**src/rtl/logic_unit_pkg.sv**
```systemverilog
// Shared definitions for the pipelined bitwise logic unit: op encodings,
// depth limit and the per-bit evaluation function.
package logic_unit_pkg;

    typedef enum logic [1:0] {
        OP_AND  = 2'd0,
        OP_OR   = 2'd1,
        OP_XOR  = 2'd2,
        OP_ANDN = 2'd3
    } lu_op_e;

    localparam int STAGES_MAX = 4;

    // Operates on one bit so the same function serves any operand width.
    function automatic logic lu_eval(input lu_op_e op, input logic a, input logic b);
        logic r;
        r = 1'b0;
        case (op)
            OP_AND:  r = a & b;
            OP_OR:   r = a | b;
            OP_XOR:  r = a ^ b;
            OP_ANDN: r = a & ~b;
        endcase
        return r;
    endfunction

endpackage

```
**src/rtl/logic_unit_slice.sv**
```systemverilog
// One pipeline register stage carrying {valid, result, zf, sf}, with a shared
// advance enable and asynchronous clear.
module logic_unit_slice #(
    parameter int WIDTH = 64
) (
    input  logic             clk,
    input  logic             rst_n,
    input  logic             i_en,
    input  logic             i_valid,
    input  logic [WIDTH-1:0] i_res,
    input  logic             i_zf,
    input  logic             i_sf,
    output logic             o_valid,
    output logic [WIDTH-1:0] o_res,
    output logic             o_zf,
    output logic             o_sf
);

    logic             r_valid;
    logic [WIDTH-1:0] r_res;
    logic             r_zf;
    logic             r_sf;

    always_ff @(posedge clk or negedge rst_n) begin
        if (!rst_n) begin
            r_valid <= 1'b0;
            r_res   <= '0;
            r_zf    <= 1'b0;
            r_sf    <= 1'b0;
        end else if (i_en) begin
            r_valid <= i_valid;
            r_res   <= i_res;
            r_zf    <= i_zf;
            r_sf    <= i_sf;
        end
    end

    assign o_valid = r_valid;
    assign o_res   = r_res;
    assign o_zf    = r_zf;
    assign o_sf    = r_sf;

endmodule

```
**src/rtl/logic_unit_pipe.sv**
```systemverilog
// Valid/ready pipelined AND/OR/XOR/ANDN unit with ZF/SF flags; the whole pipe
// advances together and freezes when the output is held.
module logic_unit_pipe
    import logic_unit_pkg::*;
#(
    parameter int WIDTH  = 64,
    parameter int STAGES = 2
) (
    input  logic             clk,
    input  logic             rst_n,
    input  logic             in_valid,
    output logic             in_ready,
    input  logic [1:0]       in_op,
    input  logic [WIDTH-1:0] in_a,
    input  logic [WIDTH-1:0] in_b,
    output logic             out_valid,
    input  logic             out_ready,
    output logic [WIDTH-1:0] out_res,
    output logic             out_zf,
    output logic             out_sf,
    output logic             busy
);

    logic             w_adv;
    logic             r_opValid;
    lu_op_e           r_op;
    logic [WIDTH-1:0] r_a;
    logic [WIDTH-1:0] r_b;
    logic [WIDTH-1:0] w_evalRes;

    logic [STAGES:0]  w_valid;
    logic [WIDTH-1:0] w_res [STAGES+1];
    logic [STAGES:0]  w_zf;
    logic [STAGES:0]  w_sf;

    assign w_adv    = !out_valid || out_ready;
    assign in_ready = w_adv;

    // Operand capture register; stage 1 evaluates from these registered operands.
    always_ff @(posedge clk or negedge rst_n) begin
        if (!rst_n) begin
            r_opValid <= 1'b0;
            r_op      <= OP_AND;
            r_a       <= '0;
            r_b       <= '0;
        end else if (w_adv) begin
            r_opValid <= in_valid;
            r_op      <= lu_op_e'(in_op);
            r_a       <= in_a;
            r_b       <= in_b;
        end
    end

    always_comb begin
        w_evalRes = '0;
        for (int i = 0; i < WIDTH; i++) begin
            w_evalRes[i] = lu_eval(r_op, r_a[i], r_b[i]);
        end
    end

    // Flags are formed once here and only carried by later stages.
    assign w_valid[0] = r_opValid;
    assign w_res[0]   = w_evalRes;
    assign w_zf[0]    = ~|w_evalRes;
    assign w_sf[0]    = w_evalRes[WIDTH-1];

    for (genvar g = 0; g < STAGES; g++) begin : g_stage
        logic_unit_slice #(.WIDTH(WIDTH)) u_slice (
            .clk    (clk),
            .rst_n  (rst_n),
            .i_en   (w_adv),
            .i_valid(w_valid[g]),
            .i_res  (w_res[g]),
            .i_zf   (w_zf[g]),
            .i_sf   (w_sf[g]),
            .o_valid(w_valid[g+1]),
            .o_res  (w_res[g+1]),
            .o_zf   (w_zf[g+1]),
            .o_sf   (w_sf[g+1])
        );
    end

    assign out_valid = w_valid[STAGES];
    assign out_res   = w_res[STAGES];
    assign out_zf    = w_zf[STAGES];
    assign out_sf    = w_sf[STAGES];
    assign busy      = |w_valid;

endmodule

```
**config.mk**
```make
export PLATFORM = ihp-sg13g2
export DESIGN_NAME = logic_unit_pipe
export DESIGN_NICKNAME = d
export VERILOG_FILES = /design/src/rtl/logic_unit_pkg.sv /design/src/rtl/logic_unit_slice.sv /design/src/rtl/logic_unit_pipe.sv
export SDC_FILE = /design/constraint.sdc
export NUM_CORES = 1
export LEC_CHECK = 0
export BUFFER_PORTS_ARGS = -buffer_cell sg13g2_buf_2
export CAP_MARGIN = 20
export CELL_PAD_IN_SITES_DETAIL_PLACEMENT = 1
export CELL_PAD_IN_SITES_GLOBAL_PLACEMENT = 2
export CORE_MARGIN = 20
export CORE_UTILIZATION = 44
export CTS_BUF_LIST = sg13g2_buf_8
export DETAILED_ROUTE_END_ITERATION = 10
export GPL_ROUTABILITY_DRIVEN = 1
export PLACE_DENSITY = 0.95
export SKIP_CTS_REPAIR_TIMING = 1
export SYNTH_ARGS = -nofsm -noshare
export SYNTH_HDL_FRONTEND = slang
export SYNTH_HIERARCHICAL = 1
export SYNTH_SLANG_ARGS = --single-unit
```
**constraint.sdc**
```tcl
create_clock -name clk -period 3.3 [get_ports clk]
set_input_delay 0.825 -clock clk [delete_from_list [all_inputs] [get_ports clk]]
set_output_delay 0.825 -clock clk [all_outputs]
set_load 0.005 [all_outputs]
```
; Yosys cells after proc, flatten, opt, wreduce, memory -nomap -nowiden
; Index checks and enable logic that the tools add are counted.
[op_classes]
n_eq_ne = 3
n_bitwise = 320
n_reduce_logical = 6
muxes = 64
[op_table]
columns = op, n
row1 = 1-bit case mux with 4 select lines, 64
row2 = 1-bit bitwise AND, 128
row3 = 1-bit inverter, 64
row4 = 1-bit OR, 64
row5 = 64-bit OR reduction, 1
row6 = 1-bit XOR, 64
row7 = 2-bit equality test (second input constant), 2
row8 = 3-bit OR reduction, 1
row9 = 2-bit by 1-bit equality test with 1-bit output (second input constant), 1
row10 = 1-bit zero test, 2
row11 = 2-bit zero test, 1
row12 = 1-bit logical OR, 1
[totals]
elab_cells = 405
regBits = 265
output_inout_bits = 69

; Depth between registers and ports, before layout
; Gate-level depths: netlist of the first run.
[logic_depth]
ltp_word = 5
ltp_mapped = 10
mapped_depth_nobuf = 7

; Hierarchy
; The synthesis of the first run kept the hierarchy.
[by_module_without_submodules]
columns = module, n_inst, seq_area_each_um2, cells_each, area_each_um2
row1 = logic_unit_pipe, 1, 6417.5, 975, 14362.4
row2 = logic_unit_slice, 2, 3282.2, 142, 4808.2

; Least setup slack after synthesis of the first run
; Ideal clock, no wire load.
[synth_path]
path_type = in2out
from = input out_ready
to = output in_ready
required_ps = 2475
path_slack_ps = 1123
path_buffers = 3
cell_stages = 4
arrival_time_ps = 1352
cell_sequence = nand2b_1 -> buf_1 -> buf_1 -> buf_1
[synth_between]
elab_chain_len = 1
[synth_lines]
columns = element, line
row1 = from (decl), logic_unit_pipe.sv:17  ; input logic out_ready,
row2 = 1-bit logical OR, logic_unit_pipe.sv:36  ; assign w_adv = !out_valid || out_ready;
row3 = to (decl), logic_unit_pipe.sv:12  ; output logic in_ready,
; Every way passes these cells.

; Worst setup path after layout of the first run
; Ends and elaborated chain as after synthesis.

==> metrics.csv, run 1 <==
metric;value;unit
setup TNS;0;ps
row count;61;
port bufs;202;
Worst Path Buf+Inv;2;
period utilization;0.661;
post-synthesis sequential area ratio;0.541;
post-synthesis cell type count;31;
Critical Path End Type;primary output;
I/O pin count;203;
Final Hold Viols;0;
Slew Viols, Final;0;
# fillers;3484;
GP Congestion;0.522;
multi-input logic area;9210;sq um
outcome;finished clean;
worst-margin pin slew;310;ps
Clock Tree Buf Depth;3;
LEAKAGE;1730;nW
global-route wire length before repair;79300;um
WL final;52900;um
final worst slack;1120;ps
DR vias/cell;6.60;
CP Data Arrival Time;1360;ps
Clock transition at path regs;30;ps
Max Clock Freq;458;MHz
Layout area overhead;10.9;%
Cell Count, Final, Fillers Out;1526;
mapped cell area;24000;sq um
Final Skew;9.23;ps
DRT iter0 DRCs;520;
vias;10100;
most frequent cells in the layout;dfrbpq_1, buf_2, mux2_1, nand2_1, buf_1;
Total Die Area;74800;sq um
critical path's top delay family;simple AND/OR/NAND/NOR gates;
CTS H-tree depth;3;
Pwr per Cell Area;426;nW/um^2
crit path max-delay cell type;nand2b_1;
CTS tree;built;
DRC Markers;0;
Post-Syn Instances;1259;
CTS sink count;265;
initial core utilization;0.446;
Crit path largest cell delay;280;ps
fraction of layout cells with a size suffix above 1;0.180;
Place WS;980;ps
Max Cap Viol;0;
Yosys Warn Count;5;
commonest non-fill, non-tap cell in the layout;dfrbpq_1;
hpwl dp;42600;um
CP Max Fanout;6;
Pwr Total;11.3;mW
Avg Inst Size Synth;19.0;sq um
1st-pass router iterations;5;
DR WL/cell;34.7;um
latest clock arrival within the worst-skew pair;280;ps
Total Routing Usage GR;0.0913;
unrepaired setup endpoints after global routing;no;
Remaining Overflow, GRT;0;
nets;1654;
most used cell, CP;buf_2;
vias in the first global route;10800;
syn_nets;1393;
Register Area;13000;sq um
crit path cell chain;buf_2 > nand2b_1 > buf_2;
Die H;273;um
# diodes;0;
pin count of the biggest net entering global routing;9;
WP data required;2470;ps
DRT antenna net count;0;
Well Taps;0;
startpoint types;primary input;
Slew headroom;0.876;
initial antenna violation count;0;
cts bufs inserted;43;
Hold WC Path Type;reg -> reg;
# setup viols final;0;
Clock Tree Root;buf_8;
core region area;53800;sq um
CP Class;in -> out;
Period minus WS final;2180;ps
Worst VDD drop;0.00785;V
max-fanout violation count;0;
placed instance count;1475;
Die Span X;273;um
Yosys reg bits;265;
through the flow:
step | cell area [sq um] | hold slack [ps] | utilization
3_5_place_dp | 25400 | 307 | 0.472
6_report | 26600 | 314 | 0.494
5_1_grt | 26600 | 325 | 0.494
3_3_place_gp | 25400 | 303 | 0.472
4_1_cts | 26600 | 316 | 0.494
2_1_floorplan | 24000 | 289 | -
layer usage:
metal | GRT usage | vias up | wire length [um]
Metal1 | - | 5135 | -
Metal3 | 0.150 | 171 | 24300
Metal5 | 0 | - | 23
Metal4 | 0.00127 | 2 | 1120
Metal2 | 0.220 | 4765 | 27500
cell type report:
type / count / area share
Sequential cell: 265 / 0.488
Clock buffer: 49 / 0.0435
Inverter: 69 / 0.0142
Timing Repair Buffer: 336 / 0.107
Clock inverter: 2 / 0.000887
Multi-Input combinational cell: 805 / 0.346
state kept, by name (all words and copies together), names as in the netlist:
signal,flops
g_stage.u_slice/o_res,128
g_stage.u_slice/o_sf,2
g_stage.u_slice/o_valid,2
g_stage.u_slice/o_zf,2
r_a,64
r_b,64
r_op,2
r_opValid,1
cell usage after synthesis:
master    number  share of area
dfrbpq_1     265           0.54
mux2_1       192           0.15
nand2_1      135          0.041
buf_1         92          0.028
o21ai_1       87          0.033
a21oi_1       85          0.032
inv_1         68          0.015
a22oi_1       59          0.027
nor2_1        51          0.015
nor3_1        40          0.015
nand2b_1      37          0.014
nand4_1       25          0.011
a221oi_1      15         0.0091
mux2_2        14          0.012
and2_1        13         0.0049
nor4_1        12         0.0054
buf_16        10          0.019
or2_1         10         0.0038
nor2b_1        9         0.0034
buf_2          8         0.0030
buf_8          8         0.0079
or4_1          6         0.0036
and4_1         4         0.0024
a21o_1         3         0.0016
nand3b_1       3         0.0016
buf_4          2         0.0012
nand3_1        2        0.00076
inv_2          1        0.00030
nor2_2         1        0.00045
nor4_2         1        0.00091
or3_1          1        0.00053
cells by family (layout without fill, tap and decap cells):
kind of cell    Yosys count  in the layout  synth area share
compound gates          249            249             0.102
buf+inv                 189            456            0.0746
flops                   265            265             0.541
mux                     206            206             0.157
simple gates            350            350             0.125
final timing paths:
path / startpoint / end / slack [ps] / cells after the start
worst max register to register: r_op[1]$_DFFE_PN0P_ / g_stage[0].u_slice/o_zf$_DFFE_PN0P_ / 1170 / 9
worst min-delay path: g_stage[0].u_slice/o_res[32]$_DFFE_PN0P_ / g_stage[1].u_slice/o_res[32]$_DFFE_PN0P_ / 310 / 1
max in group asynchronous: rst_n / r_a[63]$_DFFE_PN0P_ / 1590 / 5
min in group asynchronous: rst_n / r_a[14]$_DFFE_PN0P_ / 940 / 2
worst min register to register: g_stage[0].u_slice/o_res[32]$_DFFE_PN0P_ / g_stage[1].u_slice/o_res[32]$_DFFE_PN0P_ / 310 / 1
worst max-delay path: out_ready / in_ready / 1120 / 3
power breakdown:
group | internal (mW) | switching (mW) | total [mW]
Clock | 1.10 | 0.818 | 1.92
Combinational | 1.46 | 1.31 | 2.78
Sequential | 5.96 | 0.674 | 6.63
Total | 8.52 | 2.81 | 11.3
Note: power is estimated with default switching activity, not from simulation.
==> run 2, diff against run 1 <==
--- a/config.mk
+++ b/config.mk
@@ -5,16 +5,17 @@
 export SDC_FILE = /design/constraint.sdc
 export NUM_CORES = 1
 export LEC_CHECK = 0
+export ABC_AREA = 1
 export BUFFER_PORTS_ARGS = -buffer_cell sg13g2_buf_2
 export CAP_MARGIN = 20
 export CELL_PAD_IN_SITES_DETAIL_PLACEMENT = 1
 export CELL_PAD_IN_SITES_GLOBAL_PLACEMENT = 2
 export CORE_MARGIN = 20
-export CORE_UTILIZATION = 44
+export CORE_UTILIZATION = 35
 export CTS_BUF_LIST = sg13g2_buf_8
 export DETAILED_ROUTE_END_ITERATION = 10
 export GPL_ROUTABILITY_DRIVEN = 1
-export PLACE_DENSITY = 0.95
+export PLACE_DENSITY = 0.88
 export SKIP_CTS_REPAIR_TIMING = 1
 export SYNTH_ARGS = -nofsm -noshare
 export SYNTH_HDL_FRONTEND = slang
==> constraint.sdc (replaced) <==
create_clock -name clk -period 1.8 [get_ports clk]
set_input_delay 0.45 -clock clk [delete_from_list [all_inputs] [get_ports clk]]
set_output_delay 0.45 -clock clk [all_outputs]
set_load 0.005 [all_outputs]
==> metrics.csv, run 2 <==
metric;value;unit;change
syn_nets;1776;;was 1,393
CP Data Arrival Time;1790;ps;was 1360 ps
worst r2r path cells;14;;was 9
Well Taps;0;;unchanged
period utilization;0.895;;
# diodes;0;;unchanged
Post-synth top cells;nand2_1, dfrbpq_1, inv_1;;was dfrbpq_1, mux2_1, nand2_1
cts bufs inserted;43;;unchanged
multi-input logic area;9760;sq um;was 9210 sq um
Period minus WS final;1610;ps;
vias;11100;;was 10,100
count leader, synth;nand2_1;;was dfrbpq_1
Avg Inst Size Synth;15.5;sq um;was 19.0 sq um
Total Routing Usage GR;0.0759;;was 0.0913
1st-pass router iterations;4;;was 5
post-synthesis compound-gate area fraction;0.0310;;was 0.102
Pwr Total;20.9;mW;was 11.3 mW
Clock Tree Root;buf_8;;unchanged
Slew Viols, Final;0;;unchanged
outcome;finished clean;;unchanged
Die H;310;um;was 273 um
top-area cell type share of the netlist area;0.510;;was 0.541
Slew headroom;0.897;;was 0.876
vias in the first global route;12300;;was 10,800
WL Metal4;323;um;was 1120 um
DRC Markers;0;;unchanged
CTS H-tree depth;3;;unchanged
max-fanout violation count;0;;unchanged
Die Span X;310;um;was 273 um
# fillers;5139;;was 3,484
mux share of post-synthesis cell area;0.0313;;was 0.157
CTS sink count;265;;unchanged
core region area;71300;sq um;was 53,800 sq um
I/O pin count;203;;unchanged
Final Hold Viols;0;;unchanged
worst-margin pin slew;258;ps;was 310 ps
CP Max Fanout;8;;was 6
hold depth;2;;was 1
Critical Path End Type;flop;;was primary output
Final Skew;17.4;ps;was 9.23 ps
global-route wire length before repair;85700;um;was 79,300 um
fraction of layout cells with a size suffix above 1;0.219;;was 0.180
Yosys reg bits;265;;unchanged
Yosys Warn Count;5;;unchanged
Synth Flop Type;dfrbpq_1;;unchanged
CTS tree;built;;unchanged
Max Cap Viol;0;;unchanged
Crit Reg-Reg Endpoint;g_stage[0].u_slice/o_zf$_DFFE_PN0P_;;unchanged
Synth area leader;dfrbpq_1;;unchanged
hpwl dp;47100;um;was 42,600 um
post-synthesis cell type count;18;;was 31
CP Class;reg -> reg;;was in -> out
DRT iter0 DRCs;448;;was 520
latest clock arrival within the worst-skew pair;300;ps;was 280 ps
reg-to-reg slack, setup;190;ps;was 1170 ps
mapped cell area;25500;sq um;was 24,000 sq um
Clock Tree Buf Depth;3;;unchanged
reg2reg start;r_op[0]$_DFFE_PN0P_;;was r_op[1]$_DFFE_PN0P_
DRT antenna net count;0;;unchanged
WL Metal3;26600;um;was 24,300 um
XOR/XNOR Fraction of Synth Area;0;;unchanged
Hold Path Sink;g_stage[1].u_slice/o_res[10]$_DFFE_PN0P_;;was g_stage[1].u_slice/o_res[32]$_DFFE_PN0P_
WL final;56500;um;was 52,900 um
startpoint types;flop;;was primary input
Hold WC Path Type;reg -> reg;;unchanged
Layout area overhead;11.7;%;was 10.9%
Worst Hold Margin;285;ps;was 314 ps
synth top area cells;dfrbpq_1, nand2_1, nand2_2;;was dfrbpq_1, mux2_1, nand2_1
Total Die Area;95900;sq um;was 74,800 sq um
max reg flops;128;;unchanged
largest family of logic cells by synthesized area;simple AND/OR/NAND/NOR gates;;was multiplexers
LEAKAGE;2630;nW;was 1730 nW
Worst VDD drop;0.0238;V;was 0.00785 V
GP Congestion;0.524;;was 0.522
min-delay src;g_stage[1].u_slice/o_res[10]$_DFFE_PN0P_;;was g_stage[0].u_slice/o_res[32]$_DFFE_PN0P_
Post-Syn Instances;1642;;was 1,259
Register Area;13000;sq um;unchanged
Remaining Overflow, GRT;0;;unchanged
port bufs;202;;unchanged
commonest non-fill, non-tap cell in the layout;nand2_1;;was dfrbpq_1
WP data required;1980;ps;was 2470 ps
Pwr per Cell Area;733;nW/um^2;was 426 nW/um^2
simple-gate share of the synthesized area;0.321;;was 0.125
pin count of the biggest net entering global routing;9;;unchanged
DR vias/cell;5.52;;was 6.60
DRT Metal2 WL;29600;um;was 27,500 um
DR WL/cell;28.0;um;was 34.7 um
initial antenna violation count;0;;unchanged
most frequent cells in the layout;nand2_1, dfrbpq_1, buf_2, inv_1, buf_1;;was dfrbpq_1, buf_2, mux2_1, nand2_1, buf_1
nets;2144;;was 1,654
Clock transition at path regs;30;ps;about the same
Max Clock Freq;621;MHz;
unrepaired setup endpoints after global routing;no;;unchanged
# setup viols final;0;;unchanged
post-synthesis sequential area ratio;0.510;;was 0.541
row count;70;;was 61
initial core utilization;0.357;;was 0.446
[run 2: cell count changes in the layout (fill, tap and decap cells not counted), moves of 85 or more]
cell     previous run  this run
mux2_1            192        44
inv_1              69       157
nand3_1             2       114
nand2_2             0       116
nand2_1           135       650
a21oi_1            85         0
[run 2: report_power, final]
part	internal [mW]	switching, mW
Sequential	10.9	0.940
Combinational	2.35	3.16
Clock	2.01	1.54
Total	15.2	5.64
[run 2: worst max path at each step]
stage                                                           to  slack [ps]                start  cells after the start
after floorplan           g_stage[1].u_slice/o_res[62]$_DFFE_PN0P_         400            out_ready                     10
after global routing           g_stage[0].u_slice/o_zf$_DFFE_PN0P_          30  r_op[0]$_DFFE_PN0P_                     14
final                          g_stage[0].u_slice/o_zf$_DFFE_PN0P_         190  r_op[0]$_DFFE_PN0P_                     14
after global placement         g_stage[0].u_slice/o_zf$_DFFE_PN0P_         200  r_op[0]$_DFFE_PN0P_                     14
after CTS                      g_stage[0].u_slice/o_zf$_DFFE_PN0P_         180  r_op[0]$_DFFE_PN0P_                     14
after detailed placement  g_stage[0].u_slice/o_res[22]$_DFFE_PN0P_        -120            out_ready                     10
[run 2: critical path, cell delays in order, from the launching register on]
cell and delay [ps]:
dfrbpq_1 210, inv_8 50, buf_2 130, buf_1 220
buf_1 150, nand3_1 90, nand3_1 110, nand2_2 90
nor2_2 70, nand2_2 70, nor2_2 70, nand2_2 60
nor2_2 50, nand2_1 50, nand2_1 40
[run 2: layout make-up]
cell class                 count  share of cell area
sequential                   265               0.456
clock buffer                  49              0.0406
clock inverter                 2            0.000638
multi-input combinational   1133               0.343
timing repair buffer         406               0.127
inverter                     161              0.0323
[run 2: kinds of logic (layout without fill, tap and decap cells)]
logic type / after synthesis / after routing
AND/OR/NAND/NOR: 1002 / 1002
flip-flops: 265 / 265
buffers and inverters: 244 / 618
AO/OA/AOI/OAI: 87 / 87
multiplexers: 44 / 44
[run 2: layer usage]
layer / track usage / up-vias / share of wire
Metal4: 0 / 0 / 0.0057
Metal2: 0.179 / 5057 / 0.52
Metal5: 0 / - / 0
Metal3: 0.129 / 71 / 0.47
Metal1: - / 6003 / -
[run 2: per-stage QoR]
stage / setup slack, ps / area, sq um / std cells / util / setup TNS [ps]
floorplan: 398 / 25500 / 1642 / - / 0
global placement: 205 / 27200 / 1961 / 0.382 / 0
detailed placement: -122 / 27300 / 1965 / 0.383 / -1340
CTS: 175 / 28400 / 2016 / 0.399 / 0
global route: 31.2 / 28400 / 2016 / 0.399 / 0
finish: 189 / 28400 / 2016 / 0.399 / 0
